--- src/rtl/lsu_ctrl_if.sv ---
// rtl/lsu_ctrl_if.sv - operation-side and memory-side bundles of the load/store sequencer
interface lsu_op_if;
  logic        lsu_valid;
  logic        lsu_ready;
  logic        is_store;
  logic [2:0]  funct3;
  logic [31:0] base;
  logic [31:0] imm;
  logic [31:0] store_data;
  logic        done;
  logic        wb_valid;
  logic [31:0] wb_data;
  logic        err_valid;
  logic [1:0]  err_cause;

  modport master (
    output lsu_valid, is_store, funct3, base, imm, store_data,
    input  lsu_ready, done, wb_valid, wb_data, err_valid, err_cause
  );
  modport slave (
    input  lsu_valid, is_store, funct3, base, imm, store_data,
    output lsu_ready, done, wb_valid, wb_data, err_valid, err_cause
  );
endinterface

interface lsu_mem_if;
  logic        mem_req;
  logic        mem_we;
  logic [31:0] mem_addr;
  logic [31:0] mem_wdata;
  logic [3:0]  mem_be;
  logic        mem_gnt;
  logic        mem_rvalid;
  logic [31:0] mem_rdata;

  modport master (
    output mem_req, mem_we, mem_addr, mem_wdata, mem_be,
    input  mem_gnt, mem_rvalid, mem_rdata
  );
  modport slave (
    input  mem_req, mem_we, mem_addr, mem_wdata, mem_be,
    output mem_gnt, mem_rvalid, mem_rdata
  );
endinterface

--- src/rtl/lsu_ctrl.sv ---
// rtl/lsu_ctrl.sv - RV32I load/store sequencer with alignment checks and req/gnt/rvalid memory handshake
module lsu_ctrl #(
  parameter int unsigned TIMEOUT = 255
) (
  input  logic       clk,
  input  logic       rst,
  lsu_op_if.slave    op,
  lsu_mem_if.master  mem
);

  typedef enum logic [2:0] {S_IDLE, S_REQ, S_WAIT, S_DONE, S_ERR} state_t;

  localparam logic [7:0] CNT_LAST = 8'(TIMEOUT - 1);

  state_t      state_q, state_d;
  logic [31:0] ea_q, ea_d;
  logic [2:0]  f3_q, f3_d;
  logic        st_q, st_d;
  logic [31:0] sd_q, sd_d;
  logic [7:0]  cnt_q, cnt_d;
  logic [31:0] wb_data_q, wb_data_d;
  logic [1:0]  err_cause_q, err_cause_d;

  logic [31:0] ea_in;
  logic        illegal_in, misal_in, ready, req;
  logic [31:0] shifted, load_ext, lane_wdata;
  logic [3:0]  lane_be;

  assign ea_in = op.base + op.imm;
  assign ready = (state_q == S_IDLE) && !rst;
  assign req   = (state_q == S_REQ);

  always_comb begin
    illegal_in = 1'b0;
    if (op.is_store)
      illegal_in = op.funct3[2] || (op.funct3[1:0] == 2'b11);
    else
      illegal_in = (op.funct3 == 3'b011) || (op.funct3[2:1] == 2'b11);
    misal_in = ((op.funct3[1:0] == 2'b01) && ea_in[0]) ||
               ((op.funct3[1:0] == 2'b10) && (ea_in[1:0] != 2'b00));
  end

  // Bring the addressed byte/half down to bit 0 before extending.
  always_comb begin
    shifted  = mem.mem_rdata >> {ea_q[1:0], 3'b000};
    load_ext = shifted;
    case (f3_q)
      3'b000:  load_ext = {{24{shifted[7]}}, shifted[7:0]};
      3'b001:  load_ext = {{16{shifted[15]}}, shifted[15:0]};
      3'b100:  load_ext = {24'h0, shifted[7:0]};
      3'b101:  load_ext = {16'h0, shifted[15:0]};
      default: load_ext = shifted;
    endcase
  end

  always_comb begin
    lane_wdata = sd_q;
    lane_be    = 4'b1111;
    case (f3_q[1:0])
      2'b00: begin
        lane_wdata = {4{sd_q[7:0]}};
        lane_be    = 4'b0001 << ea_q[1:0];
      end
      2'b01: begin
        lane_wdata = {2{sd_q[15:0]}};
        lane_be    = ea_q[1] ? 4'b1100 : 4'b0011;
      end
      default: begin
        lane_wdata = sd_q;
        lane_be    = 4'b1111;
      end
    endcase
  end

  always_comb begin
    state_d     = state_q;
    ea_d        = ea_q;
    f3_d        = f3_q;
    st_d        = st_q;
    sd_d        = sd_q;
    cnt_d       = cnt_q;
    wb_data_d   = wb_data_q;
    err_cause_d = err_cause_q;
    case (state_q)
      S_IDLE: begin
        if (op.lsu_valid && ready) begin
          ea_d        = ea_in;
          f3_d        = op.funct3;
          st_d        = op.is_store;
          sd_d        = op.store_data;
          cnt_d       = 8'h00;
          wb_data_d   = 32'h0;
          err_cause_d = 2'b00;
          if (illegal_in) begin
            err_cause_d = 2'b11;
            state_d     = S_ERR;
          end else if (misal_in) begin
            err_cause_d = 2'b01;
            state_d     = S_ERR;
          end else begin
            state_d = S_REQ;
          end
        end
      end
      S_REQ: begin
        cnt_d = cnt_q + 8'h01;
        if (mem.mem_gnt) begin
          state_d = st_q ? S_DONE : S_WAIT;
        end else if (cnt_q == CNT_LAST) begin
          err_cause_d = 2'b10;
          state_d     = S_ERR;
        end
      end
      S_WAIT: begin
        cnt_d = cnt_q + 8'h01;
        if (mem.mem_rvalid) begin
          wb_data_d = load_ext;
          state_d   = S_DONE;
        end else if (cnt_q == CNT_LAST) begin
          err_cause_d = 2'b10;
          state_d     = S_ERR;
        end
      end
      S_DONE:  state_d = S_IDLE;
      S_ERR:   state_d = S_IDLE;
      default: state_d = S_IDLE;
    endcase
  end

  always_ff @(posedge clk) begin
    if (rst) begin
      state_q     <= S_IDLE;
      ea_q        <= 32'h0;
      f3_q        <= 3'b000;
      st_q        <= 1'b0;
      sd_q        <= 32'h0;
      cnt_q       <= 8'h00;
      wb_data_q   <= 32'h0;
      err_cause_q <= 2'b00;
    end else begin
      state_q     <= state_d;
      ea_q        <= ea_d;
      f3_q        <= f3_d;
      st_q        <= st_d;
      sd_q        <= sd_d;
      cnt_q       <= cnt_d;
      wb_data_q   <= wb_data_d;
      err_cause_q <= err_cause_d;
    end
  end

  // Bus outputs are forced to zero outside REQ so nothing stale reaches memory.
  assign mem.mem_req   = req;
  assign mem.mem_we    = req && st_q;
  assign mem.mem_addr  = req ? {ea_q[31:2], 2'b00} : 32'h0;
  assign mem.mem_wdata = (req && st_q) ? lane_wdata : 32'h0;
  assign mem.mem_be    = req ? (st_q ? lane_be : 4'b1111) : 4'b0000;

  assign op.lsu_ready = ready;
  assign op.done      = (state_q == S_DONE);
  assign op.wb_valid  = (state_q == S_DONE) && !st_q;
  assign op.wb_data   = wb_data_q;
  assign op.err_valid = (state_q == S_ERR);
  assign op.err_cause = err_cause_q;

endmodule

--- src/flat_wrapper.sv ---
// flat-port wrapper written by rule: the top's interface ports become plain ports
module lsu_ctrl_flat 
#(
  parameter int unsigned TIMEOUT = 255
)
  (clk, rst, op_lsu_valid, op_is_store, op_funct3, op_base, op_imm, op_store_data, op_lsu_ready, op_done, op_wb_valid, op_wb_data, op_err_valid, op_err_cause, mem_mem_req, mem_mem_we, mem_mem_addr, mem_mem_wdata, mem_mem_be, mem_mem_gnt, mem_mem_rvalid, mem_mem_rdata);
  lsu_op_if op_i ();
  lsu_mem_if mem_i ();
  input  logic clk;
  input  logic rst;
  input wire logic [$bits(op_i.lsu_valid)-1:0] op_lsu_valid;
  input wire logic [$bits(op_i.is_store)-1:0] op_is_store;
  input wire logic [$bits(op_i.funct3)-1:0] op_funct3;
  input wire logic [$bits(op_i.base)-1:0] op_base;
  input wire logic [$bits(op_i.imm)-1:0] op_imm;
  input wire logic [$bits(op_i.store_data)-1:0] op_store_data;
  output wire logic [$bits(op_i.lsu_ready)-1:0] op_lsu_ready;
  output wire logic [$bits(op_i.done)-1:0] op_done;
  output wire logic [$bits(op_i.wb_valid)-1:0] op_wb_valid;
  output wire logic [$bits(op_i.wb_data)-1:0] op_wb_data;
  output wire logic [$bits(op_i.err_valid)-1:0] op_err_valid;
  output wire logic [$bits(op_i.err_cause)-1:0] op_err_cause;
  output wire logic [$bits(mem_i.mem_req)-1:0] mem_mem_req;
  output wire logic [$bits(mem_i.mem_we)-1:0] mem_mem_we;
  output wire logic [$bits(mem_i.mem_addr)-1:0] mem_mem_addr;
  output wire logic [$bits(mem_i.mem_wdata)-1:0] mem_mem_wdata;
  output wire logic [$bits(mem_i.mem_be)-1:0] mem_mem_be;
  input wire logic [$bits(mem_i.mem_gnt)-1:0] mem_mem_gnt;
  input wire logic [$bits(mem_i.mem_rvalid)-1:0] mem_mem_rvalid;
  input wire logic [$bits(mem_i.mem_rdata)-1:0] mem_mem_rdata;
  assign op_i.lsu_valid = op_lsu_valid;
  assign op_i.is_store = op_is_store;
  assign op_i.funct3 = op_funct3;
  assign op_i.base = op_base;
  assign op_i.imm = op_imm;
  assign op_i.store_data = op_store_data;
  assign op_lsu_ready = op_i.lsu_ready;
  assign op_done = op_i.done;
  assign op_wb_valid = op_i.wb_valid;
  assign op_wb_data = op_i.wb_data;
  assign op_err_valid = op_i.err_valid;
  assign op_err_cause = op_i.err_cause;
  assign mem_mem_req = mem_i.mem_req;
  assign mem_mem_we = mem_i.mem_we;
  assign mem_mem_addr = mem_i.mem_addr;
  assign mem_mem_wdata = mem_i.mem_wdata;
  assign mem_mem_be = mem_i.mem_be;
  assign mem_i.mem_gnt = mem_mem_gnt;
  assign mem_i.mem_rvalid = mem_mem_rvalid;
  assign mem_i.mem_rdata = mem_mem_rdata;
  lsu_ctrl #(.TIMEOUT(TIMEOUT)) u_core (.clk(clk), .rst(rst), .op(op_i), .mem(mem_i));
endmodule
--- config.mk ---
export PLATFORM = asap7
export DESIGN_NAME = lsu_ctrl_flat
export DESIGN_NICKNAME = d
export VERILOG_FILES = /design/src/rtl/lsu_ctrl_if.sv /design/src/rtl/lsu_ctrl.sv /design/src/flat_wrapper.sv
export SDC_FILE = /design/constraint.sdc
export NUM_CORES = 1
export LEC_CHECK = 0
export BUFFER_PORTS_ARGS = -buffer_cell BUFx2_ASAP7_75t_R
export CORE_MARGIN = 0.5
export CORE_UTILIZATION = 50
export CORNER = TC
export CTS_CLUSTER_SIZE = 28
export DETAILED_ROUTE_END_ITERATION = 6
export GPL_ROUTABILITY_DRIVEN = 0
export PLACE_DENSITY_LB_ADDON = 0.25
export SLEW_MARGIN = 20
export SYNTH_ARGS = -nofsm -noshare
export SYNTH_HDL_FRONTEND = slang
export SYNTH_SLANG_ARGS = --single-unit
--- constraint.sdc ---
# times in ps, capacitances in fF
create_clock -name clk -period 310 [get_ports clk]
set_clock_uncertainty 10 [all_clocks]
set_input_delay 31 -clock clk [delete_from_list [all_inputs] [get_ports clk]]
set_output_delay 31 -clock clk [all_outputs]
set_load 1 [all_outputs]
==> Word level (Yosys, flattened, before mapping) <==
Cells that the tools add are included.
Widths: inputs -> output; s select.
{ "classes": {"n_reduce_logical": 23, "mux": 29, "add_sub_neg": 2, "shifts": 2, "n_eq_ne": 18} }
{ "ops": {"columns": ["operator", "count"], "rows": [
  ["$mux 32", 4],
  ["$pmux 32 s2", 2],
  ["$pmux 32 s4", 1],
  ["$add 32x32->32", 1],
  ["$shr 32x5->32", 1],
  ["$mux 3", 6],
  ["$pmux 8 s2", 1],
  ["$mux 4", 3],
  ["$mux 2", 5],
  ["$eq 3x2->1 const B", 3],
  ["$eq 3x3->1 const B", 3],
  ["$pmux 3 s3", 1],
  ["$add 8x1->8 const B", 1],
  ["$eq 8x8->1 const B", 1],
  ["$mux 8", 1],
  ["$ne 2x2->1 const B", 4],
  ["$pmux 4 s2", 1],
  ["$eq 2x2->1 const B", 3],
  ["$eq 3x1->1 const B", 2],
  ["$logic_and 1x1->1", 6],
  ["$logic_not 3->1", 2],
  ["$pmux 2 s3", 1],
  ["$reduce_bool 2->1", 3],
  ["$eq 2x1->1 const B", 2],
  ["other kinds (10)", 16]
]} }
{ "word_totals": {"output_inout_bits": 108, "regBits": 113} }

==> Depth between registers and ports, before layout <==
Gate-level depths: netlist of the first run.
{ "depth": {"depth_word": 8, "mapped_depth": 9, "ltp_nobuf": 8} }

==> Worst setup path before layout of the first run <==
Ideal clock, no wire load.
{ "synth_path": {"path_kind": "register -> output", "from": "register u_core.state_q[2]", "to": "output port mem_mem_wdata[15]", "required_ps": 269.0, "arrival_time_ps": 286.0, "slack_ps": -17.0, "stages_incl_launch_ff": 9, "path_cell_list": "DFFHQNx1 -> BUFx2 -> INVx1 -> OR3x1 -> INVx2 -> NAND2x1 -> INVx1 -> BUFx3 -> OA211x2"} }
{ "synth_via": {"elab_chain_cells": 3} }
{ "synth_rtl": {"columns": ["item", "line_no", "text"], "rows": [
  ["from (decl)", "lsu_ctrl.sv:15", "state_t state_q, state_d;"],
  ["from (signal assigned)", "lsu_ctrl.sv:141", "state_q <= state_d;"],
  ["$eq 3x1->1", "lsu_ctrl.sv:31", "assign req = (state_q == S_REQ);"],
  ["$logic_and 1x1->1", null, null],
  ["named net mem_mem_we", "flat_wrapper.sv:24", "output wire logic [$bits(mem_i.mem_we)-1:0] mem_mem_we;"],
  ["$mux 32", "lsu_ctrl.sv:156", "assign mem.mem_wdata = (req && st_q) ? lane_wdata : 32'h0;"],
  ["to (decl)", "flat_wrapper.sv:26", "output wire logic [$bits(mem_i.mem_wdata)-1:0] mem_mem_wdata;"]
]} }
The timed path passes the listed nets, and every way through them passes these cells.

==> Worst setup path after layout of the first run <==
{ "layout_path": {"from": "register u_core.state_q[2]", "to": "output port mem_mem_wdata[14]"} }
{ "layout_via": {"elab_chain_cells": 3} }
{ "layout_rtl": {"columns": ["item", "line_no"], "rows": [
  ["$eq 3x1->1", "lsu_ctrl.sv:31"],
  ["$logic_and 1x1->1", "lsu_ctrl.sv:156"],
  ["$mux 32", "lsu_ctrl.sv:156"]
]} }
Every way passes these cells.

==> flow_summary.yaml, run 1 <==
min_path:
  hp-start: "op_imm[25]"
  min_path_type: "in -> reg"
routing:
  drc_errors: 0
  drt-initial-drc-count: 275
  firstDrtPassIters: 4
  ant_nets: 0
  wire_per_inst_um: 2.04
  routed-via-count: 11800
  drt_wl_total_mm: 3.33
  vias_per_cell: 7.21
critical_path:
  start_kind: "flip-flop"
  crit_start: "u_core.state_q[2]"
  worstSetupPathType: "reg -> out"
  reg2reg_from: "u_core.state_q[2]"
  crit_fanout: 9
  endpoint_kind: "output port"
  arrival_ps: 301
  crit_required_ps: 269
die:
  std_cell_rows: 58
  die-area_um2: 286
  num_io_pins: 245
  initial_utilization_pct: 51.0
  coreArea_um2: 248
  die_width_um: 16.9
  dieHeight_um: 16.9
sta:
  hold_viol: 0
  tightest_slew_ps: 107
  drv_slew: 0
  setup_ws_ps: -32.0
  tns_ps: -1410
  fmax_mhz: 2920
  fin_crit_ps: 342
  rsz0062_at_grt: "yes"
  relSlewSlack_pct: 66.5
  post-route-period-util_pct: 110
  setup_violations: 67
synth:
  synth.top_cell.area_share_pct: 26.1
  synth_seq_cells: 113
  yosysUniqueCellTypes: 40
  post_synth.cell_area_avg_um2: 0.116
  yosysSeqAreaShare_pct: 26.1
  yosys_warnings: 1
  synthArstFlopShare_pct: 0
  yosysTopAreaCell: "DFFHQNx1"
  ys_top_cells_by_area: "DFFHQNx1 (26%), AND2x2 (8.7%), AO21x1 (8.2%)"
  synth_ff_type: "DFFHQNx1"
  synthesis.area_um2: 126
  syn_inst: 1088
place:
  place_ws_ps: -10.1
  placed_cell_area_um2: 148
  port_buffers: 242
  dp_hpwl_mm: 2.42
  placedCellCount: 1439
final_layout:
  nets: 1640
  drive_gt1_share_pct: 55.4
  final_core_util_pct: 68.5
  antenna_cells: 0
  syn2layout_area_growth_pct: 34.1
  postLayoutCellArea_um2: 170
  instances_no_fill: 1630
clock_tree:
  clk_latency_ps: 83
  cts_root_buf: "BUFx4"
  cts.sinks: 113
  cts_buffers: 17
  clkTransAtPathRegs_ps: 14
  h-tree-depth: 4
  cts_max_path_buffers: 2
  cts_tree: "built"
grt:
  grt_pass1_vias: 10800
  grt_overflow: 0
  grt_pass1_wl_mm: 5.05
  grt_max_degree: 62
  grt_use_total_pct: 13.7
status:
  status: "finished, violations left"
  failed_checks: "negative setup slack"
pwr:
  powerDensity_nw_per_um2: 9710
  peakVddDrop_uv: 5090
  leakage_nw: 171
flow_run:
  cap_violations: 0
power breakdown:
group | total (mW) | internal (mW) | switching [mW]
clock network | 0.592 | 0.392 | 0.200
registers | 0.519 | 0.493 | 0.0259
logic | 0.536 | 0.276 | 0.261
kinds of logic after synthesis:
logic type | synth area share (%)
buffers and inverters | 7.48
AOI/OAI and AO/OA | 29.2
other | 0.0346
xor gates and xnor gates | 6.37
DFF | 26.1
adders and majority gates | 2.76
and+or+nand+nor | 28.1
area by class of cell:
type,count,area [um^2]
Clock buffer,23,5.53
Clock inverter,8,0.656
Fill cell,1326,78.2
Inverter,104,4.69
Multi-Input combinational cell,803,84.7
Sequential cell,113,33.0
Tap cell,116,3.38
Tie cell,2,0.0875
Timing Repair Buffer,460,37.5
Timing Repair inverter,1,0.0729
synthesized netlist by cell type, types with 2 or more instances:
master and n:
NAND3x1 2, NOR3x1 2, AND4x1 13, AO21x1 118, AO211x2 3, DFFHQNx1 113, XNOR2x2 11, AOI221x1 4
AND2x2 126, OA211x2 50, OR3x1 36, AND3x1 94, NOR2x1 37, AOI21x1 22, AO22x1 11, OR2x2 27
AOI211x1 14, OAI21x1 33, MAJx2 25, INVx1 103, AO32x1 2, AND5x1 2, AO221x2 2, OA21x2 44
AND4x2 3, OAI22x1 6, AO221x1 17, NAND2x1 51, XOR2x1 2, OR4x1 4, XOR2x2 37, BUFx2 66
state kept, by name, indices dropped and copies added (netlist names):
register	flops
u_core.f3_q	3
u_core.st_q	1
u_core.op.err_cause	2
u_core.sd_q	32
u_core.op.wb_data	32
u_core.state_q	3
u_core.cnt_q	8
u_core.ea_q	32
metrics by stage:
stage | power [mW] | hold WS (ps)
finish | 1.65 | 2.84
global route | 1.69 | 0.587
CTS | 1.63 | 0.334
detailed placement | 0.999 | 44.0
global placement | 0.997 | 43.8
floorplan | 0.889 | 29.2
placed cells by master, fill, tap and decap left out, types with 4 or more instances in the layout:
master | Yosys | final
AND2x2 | 126 | 117
AND2x4 | 0 | 9
AND3x1 | 94 | 93
AND4x1 | 13 | 13
AO21x1 | 118 | 118
AO221x1 | 17 | 17
AO22x1 | 11 | 11
AOI211x1 | 14 | 14
AOI21x1 | 22 | 22
AOI221x1 | 4 | 4
BUFx10 | 0 | 18
BUFx12f | 0 | 4
BUFx2 | 66 | 338
BUFx24 | 0 | 4
BUFx3 | 1 | 94
BUFx4f | 0 | 4
BUFx6f | 0 | 17
DFFHQNx1 | 113 | 109
DFFHQNx2 | 0 | 4
INVx1 | 103 | 96
INVx2 | 1 | 7
INVx3 | 0 | 7
MAJx2 | 25 | 25
NAND2x1 | 51 | 50
NOR2x1 | 37 | 37
OA211x2 | 50 | 50
OA21x2 | 44 | 44
OAI21x1 | 33 | 33
OAI22x1 | 6 | 6
OR2x2 | 27 | 27
OR3x1 | 36 | 36
OR4x1 | 4 | 4
XNOR2x2 | 11 | 11
XOR2x2 | 37 | 37
critical path, stage by stage, from the launching register on:
cell	delay (ps)
DFFHQNx2	62
INVx2	14
OR3x1	23
INVx2	15
NAND2x2	25
INVx4	16
OA211x2	41
BUFx3	20
layer usage:
layer / GRT usage (%) / routed length [um] / up-vias / share of wire, %
M1: - / - / 4599 / -
M2: 30.5 / 1150 / 6183 / 34
M3: 28.9 / 1690 / 795 / 51
M4: 2.86 / 353 / 173 / 11
M5: 4.34 / 135 / 0 / 4.1
M6: 0 / 0 / 0 / 0
M7: 0 / 0 / - / 0
final timing paths:
| check | to | slack, ps | depth (start not counted) |
|---|---|---|---|
| setup / recovery | mem_mem_wdata[14] | -32 | 7 |
| hold / removal | u_core.ea_q[25] | 3 | 4 |
| setup reg to reg | u_core.ea_q[31] | 5 | 8 |
| hold reg to reg | u_core.ea_q[25] | 45 | 1 |
timing repair:
action,in CTS,in global routing
resized for setup,35,66
setup endpoints to repair,68,118
setup buffers,6,7
pin swaps,1,12
endpoints found under the hold margin,60,4
cloned,2,3
hold buffers,139,4
Power figures use the tool's default switching activity.
==> run 2: changes to the inputs <==
--- a/config.mk
+++ b/config.mk
@@ -5,9 +5,10 @@
 export SDC_FILE = /design/constraint.sdc
 export NUM_CORES = 1
 export LEC_CHECK = 0
+export ABC_AREA = 1
 export BUFFER_PORTS_ARGS = -buffer_cell BUFx2_ASAP7_75t_R
 export CORE_MARGIN = 0.5
-export CORE_UTILIZATION = 50
+export CORE_UTILIZATION = 51
 export CORNER = TC
 export CTS_CLUSTER_SIZE = 28
 export DETAILED_ROUTE_END_ITERATION = 6
==> flow_summary.yaml, run 2 <==
synth:
  syn_inst: 1245
  synth_seq_cells: 113
  yosysMostFrequentCell: "INVx1"
  synthesis.area_um2: 140
  yosysSeqAreaShare_pct: 23.5
  ys_top_cells_by_area: "DFFHQNx1 (24%), AOI21x1 (11%), NOR2x1 (10%)"
  synthArstFlopShare_pct: 0
  ys_top_cells_by_count: "INVx1 (178), NOR2x1 (165), NAND2x1 (143)"
  yosys_warnings: 1
  yosysTopAreaCell: "DFFHQNx1"
  synth.top_cell.area_share_pct: 23.5
  yosysUniqueCellTypes: 34
  post_synth.cell_area_avg_um2: 0.113
  synth_ff_type: "DFFHQNx1"
clock_tree:
  cts_max_path_buffers: 2
  cts_tree: "built"
  cts.sinks: 113
  cts_root_buf: "BUFx4"
  clkTransAtPathRegs_ps: 15
  h-tree-depth: 4
  clk_latency_ps: 83
  cts_buffers: 17
sta:
  setup_violations: 66
  drv_slew: 0
  tns_ps: -696
  relSlewSlack_pct: 44.9
  post-route-period-util_pct: 106
  fmax_mhz: 3050
  tightest_slew_ps: 176
  fin_crit_ps: 327
  setup_ws_ps: -17.5
  hold_viol: 0
  rsz0062_at_grt: "yes"
routing:
  drt_wl_total_mm: 3.42
  vias_per_cell: 6.76
  wire_per_inst_um: 1.92
  drc_errors: 0
  firstDrtPassIters: 4
  routed-via-count: 12100
  ant_nets: 0
  drt-initial-drc-count: 188
grt:
  grt_overflow: 0
  grt_max_degree: 45
  grt_pass1_wl_mm: 5.38
  grt_pass1_vias: 11500
  grt_use_total_pct: 13.6
pwr:
  peakVddDrop_uv: 6430
  leakage_nw: 164
  p_total_mw: 1.83
  powerDensity_nw_per_um2: 10100
final_layout:
  antenna_cells: 0
  instances_no_fill: 1783
  drive_gt1_share_pct: 41.4
  nets: 1786
  layout_common_cells: "BUFx2 (361), INVx1 (176), NOR2x1 (165)"
  syn2layout_area_growth_pct: 29.2
  mostFrequentLayoutCell: "BUFx2"
critical_path:
  reg2reg_from: "u_core.state_q[2]"
  crit_fanout: 8
  arrival_ps: 286
  start_kind: "flip-flop"
  crit_required_ps: 269
  reg2regPathDepth: 10
  crit_slowest_cell: "DFFHQNx1"
  endpoint_kind: "output port"
  worst-path-buf-inv: 4
  worstSetupPathType: "reg -> out"
  worstPathCellList: "INVx1 > AND3x4 > BUFx12f > BUFx6f > AND3x1 > BUFx3"
  r2r_slack_ps: 7
  max_stage_delay_ps: 58
  crit_family: "buffers and inverters"
  reg2reg_to: "u_core.op.err_cause[1]"
place:
  port_buffers: 242
  dp_hpwl_mm: 2.59
  place_ws_ps: 8.07
  placedCellCount: 1584
die:
  die_width_um: 17.6
  dieHeight_um: 17.6
  std_cell_rows: 61
  die-area_um2: 309
  coreArea_um2: 272
  initial_utilization_pct: 51.5
  num_io_pins: 245
status:
  failed_checks: "negative setup slack"
  status: "finished, violations left"
min_path:
  hp-start: "op_imm[28]"
  min_to: "u_core.ea_q[28]"
  hold_depth: 5
  min_path_type: "in -> reg"
flow_run:
  cap_violations: 0
[run 2: how the worst max path moves through the flow]
stage	slack, ps	cells past startpoint	from	to
global placement	9	12	op_imm[22]	u_core.ea_q[25]
global route	-28	6	u_core.state_q[0]	mem_mem_wdata[1]
detailed placement	8	10	op_imm[10]	u_core.ea_q[21]
floorplan	12	10	u_core.state_q[2]	u_core.cnt_q[5]
CTS	-18	6	u_core.state_q[0]	mem_mem_wdata[16]
finish	-17	6	u_core.state_q[0]	mem_mem_wdata[0]
[run 2: area by class of cell]
class                           count  area (um^2)
Multi-Input combinational cell    895         95.0
Fill cell                        1437         91.2
Timing Repair Buffer              438         34.2
Sequential cell                   113         33.0
Inverter                          181         8.06
Clock buffer                       27         6.58
Tap cell                          122         3.56
Clock inverter                      5        0.408
Tie cell                            2       0.0875
[run 2: power breakdown]
group / internal [mW] / switching (mW) / total [mW]
combinational: 0.280 / 0.356 / 0.636
clock: 0.460 / 0.201 / 0.661
sequential: 0.504 / 0.0301 / 0.535
total: 1.24 / 0.586 / 1.83
[run 2: what timing repair did]
item                                    CTS  global route
endpoints found under the hold margin    66             2
gates resized for setup                  56             9
gates cloned                              5             0
endpoints found under the setup margin   68           110
hold buffers                            147             2
setup buffers                             8             5
pin swaps                                 4             3
[run 2: per-stage QoR]
stage,util [%],hold WS (ps),cell area [um^2]
global placement,58.7,44.6,160
finish,66.5,2.19,181
global route,66.5,0.270,181
CTS,66.2,0.204,180
detailed placement,58.7,45.1,160
floorplan,-,31.4,140
[run 2: layer usage]
| layer | GRT usage [%] | up-vias | routed length [um] | part of all wire (%) |
|---|---|---|---|---|
| M1 | - | 4874 | - | - |
| M2 | 28.8 | 6285 | 1160 | 34 |
| M3 | 30.5 | 720 | 1820 | 53 |
| M4 | 2.61 | 175 | 294 | 8.6 |
| M5 | 3.69 | 0 | 147 | 4.3 |
| M6 | 0 | 0 | 0 | 0 |
| M7 | 0 | - | 0 | 0 |
[run 2: kinds of logic (layout without fill, tap and decap cells)]
family	count (synthesis)	after routing	synth area share (%)
XOR/XNOR	73	73	8.36
AO/OA/AOI/OAI	399	399	31.7
buffers and inverters	238	651	8.96
other	1	2	0.0312
adder cells (fa/ha/maj)	1	1	0.146
AND/OR/NAND/NOR	420	422	27.2
flip-flops	113	113	23.5
[run 2: worst register-to-register path: cells and delay by family (launching register included)]
family	cells	stage delay, ps
simple gates	2	55
buf+inv	4	76
flops	1	67
compound gates	4	82
==> run 3: changes to the inputs <==
--- a/config.mk
+++ b/config.mk
@@ -8,12 +8,13 @@
 export ABC_AREA = 1
 export BUFFER_PORTS_ARGS = -buffer_cell BUFx2_ASAP7_75t_R
 export CORE_MARGIN = 0.5
-export CORE_UTILIZATION = 51
+export CORE_UTILIZATION = 56
 export CORNER = TC
 export CTS_CLUSTER_SIZE = 28
 export DETAILED_ROUTE_END_ITERATION = 6
 export GPL_ROUTABILITY_DRIVEN = 0
 export PLACE_DENSITY_LB_ADDON = 0.25
+export REMOVE_ABC_BUFFERS = 1
 export SLEW_MARGIN = 20
 export SYNTH_ARGS = -nofsm -noshare
 export SYNTH_HDL_FRONTEND = slang
==> constraint.sdc (replaced) <==
# times in ps, capacitances in fF
create_clock -name clk -period 350 [get_ports clk]
set_clock_uncertainty 10 [all_clocks]
set_input_delay 35 -clock clk [delete_from_list [all_inputs] [get_ports clk]]
set_output_delay 35 -clock clk [all_outputs]
set_load 1 [all_outputs]
==> flow_summary.yaml, run 3 (synthesis gave the netlist of run 2 again) <==
clock_tree:
  clk_latency_ps: 83
  h-tree-depth: 4
  cts_root_buf: "BUFx4"
  cts.sinks: 113
  cts_buffers: 17
  cts_tree: "built"
  clkTransAtPathRegs_ps: 14
  cts_max_path_buffers: 2
die:
  die_width_um: 16.8
  dieHeight_um: 16.8
  die-area_um2: 283
  num_io_pins: 245
  std_cell_rows: 58
  coreArea_um2: 247
  initial_utilization_pct: 56.7
pwr:
  switchingPower_mw: 0.509
  peakVddDrop_uv: 4450
  p_int_mw: 0.978
  power.share.clock_pct: 32.2
  power_frac_comb_pct: 36.0
  swShare_pct: 34.2
  powerDensity_nw_per_um2: 8550
  sequentialPowerShare_pct: 31.8
  leakage_nw: 152
critical_path:
  reg2regPathDepth: 8
  worstSetupPathType: "reg -> out"
  start_kind: "flip-flop"
  crit_fanout: 27
  crit_required_ps: 305
  arrival_ps: 297
  endpoint_kind: "output port"
routing:
  routed-via-count: 11800
  ant_nets: 0
  firstDrtPassIters: 4
  wire_per_inst_um: 1.84
  drt-initial-drc-count: 146
  drc_errors: 0
  drt_wl_total_mm: 3.18
  vias_per_cell: 6.81
place:
  port_buffers: 242
  dp_hpwl_mm: 2.46
  place_ws_ps: 35.3
status:
  status: "finished, final reports clean"
final_layout:
  nets: 1734
  drive_gt1_share_pct: 39.4
  mostFrequentLayoutCell: "BUFx2"
  syn2layout_area_growth_pct: 24.2
  n_fill_cell: 1319
  antenna_cells: 0
  layout_common_cells: "BUFx2 (366), INVx1 (178), NOR2x1 (163)"
flow_run:
  cap_violations: 0
sta:
  hold_viol: 0
  tightest_slew_ps: 160
  fin_crit_ps: 342
  holdWs_ps: 2.40
  fmax_mhz: 2930
  post-route-period-util_pct: 97.6
  relSlewSlack_pct: 50.1
  setup_violations: 0
  setup_ws_ps: 8.27
  rsz0062_at_grt: "yes"
  drv_slew: 0
grt:
  grt_pass1_wl_mm: 5.12
  grt_overflow: 0
  grt_pass1_vias: 11200
  grt_max_degree: 45
  grt_use_total_pct: 13.8
min_path:
  hold_depth: 6
  min_path_type: "in -> reg"
-- run 3: cell types whose count changed in the layout (fill, tap and decap cells not counted), moves of 3 or more --
cell     before  now
BUFx3        61   16
BUFx6f       10    4
BUFx2       361  366
BUFx12f       3    0
BUFx24        5    2
-- run 3: per-layer routing --
| layer | wire length [um] | part of all wire (%) | up-vias | track usage [%] |
|---|---|---|---|---|
| M7 | 0 | 0 | - | 0 |
| M2 | 1070 | 34 | 6144 | 29.2 |
| M5 | 113 | 3.6 | 0 | 3.44 |
| M6 | 0 | 0 | 0 | 0 |
| M3 | 1690 | 53 | 686 | 30.5 |
| M4 | 303 | 9.5 | 152 | 3.30 |
| M1 | - | - | 4768 | - |
-- run 3: layout make-up --
| cell class | instances | area (um^2) | area share [%] |
|---|---|---|---|
| clock buffers | 23 | 4.88 | 2.81 |
| clock inverters | 9 | 0.758 | 0.436 |
| inverters | 181 | 8.03 | 4.62 |
| multi-input cells | 893 | 94.9 | 54.5 |
| flip-flops and latches | 113 | 33.0 | 18.9 |
| well taps | 116 | 3.38 | 1.94 |
| tie cells | 2 | 0.0875 | 0.0503 |
| repair buffers | 388 | 29.0 | 16.7 |
-- run 3: power groups by stage --
stage,Combinational (mW),Clock [mW],Sequential [mW]
CTS,0.531,0.481,0.472
detailed placement,0.499,0,0.484
global route,0.560,0.493,0.475
global placement,0.496,0,0.483
floorplan,0.379,0,0.489
finish,0.535,0.479,0.473
-- run 3: critical path, stage by stage, from the launching register on --
cell and delay (ps):
DFFHQNx2 75, BUFx6f 37, AND3x1 29, AO21x1 24
OA21x2 24, BUFx2 19
-- run 3: final timing paths --
path / slack [ps] / startpoint / endpoint
worst max-delay path: 8 / u_core.f3_q[1] / mem_mem_wdata[26]
worst min-delay path: 2 / mem_mem_rdata[22] / u_core.op.wb_data[14]
worst max register to register: 27 / u_core.ea_q[0] / u_core.op.wb_data[22]
worst min register to register: 45 / u_core.ea_q[15] / u_core.ea_q[15]
-- run 3: what timing repair did --
item	CTS	global route
setup buffers	0	0
hold buffers	120	4
hold endpoints to repair	60	3
endpoints found under the setup margin	42	52
cloned	0	0
gates resized for setup	6	9
-- run 3: stage by stage --
step / util [%] / power [mW] / TNS, ps / cell area (um^2) / instances
5_1_grt: 70.5 / 1.53 / -6.42 / 174 / 1725
3_5_place_dp: 64.3 / 0.983 / 0 / 159 / 1569
3_3_place_gp: 64.3 / 0.979 / 0 / 159 / 1569
6_report: 70.5 / 1.49 / 0 / 174 / 1725
2_1_floorplan: - / 0.869 / -11105 / 136 / 1189
4_1_cts: 70.2 / 1.48 / 0 / 173 / 1721
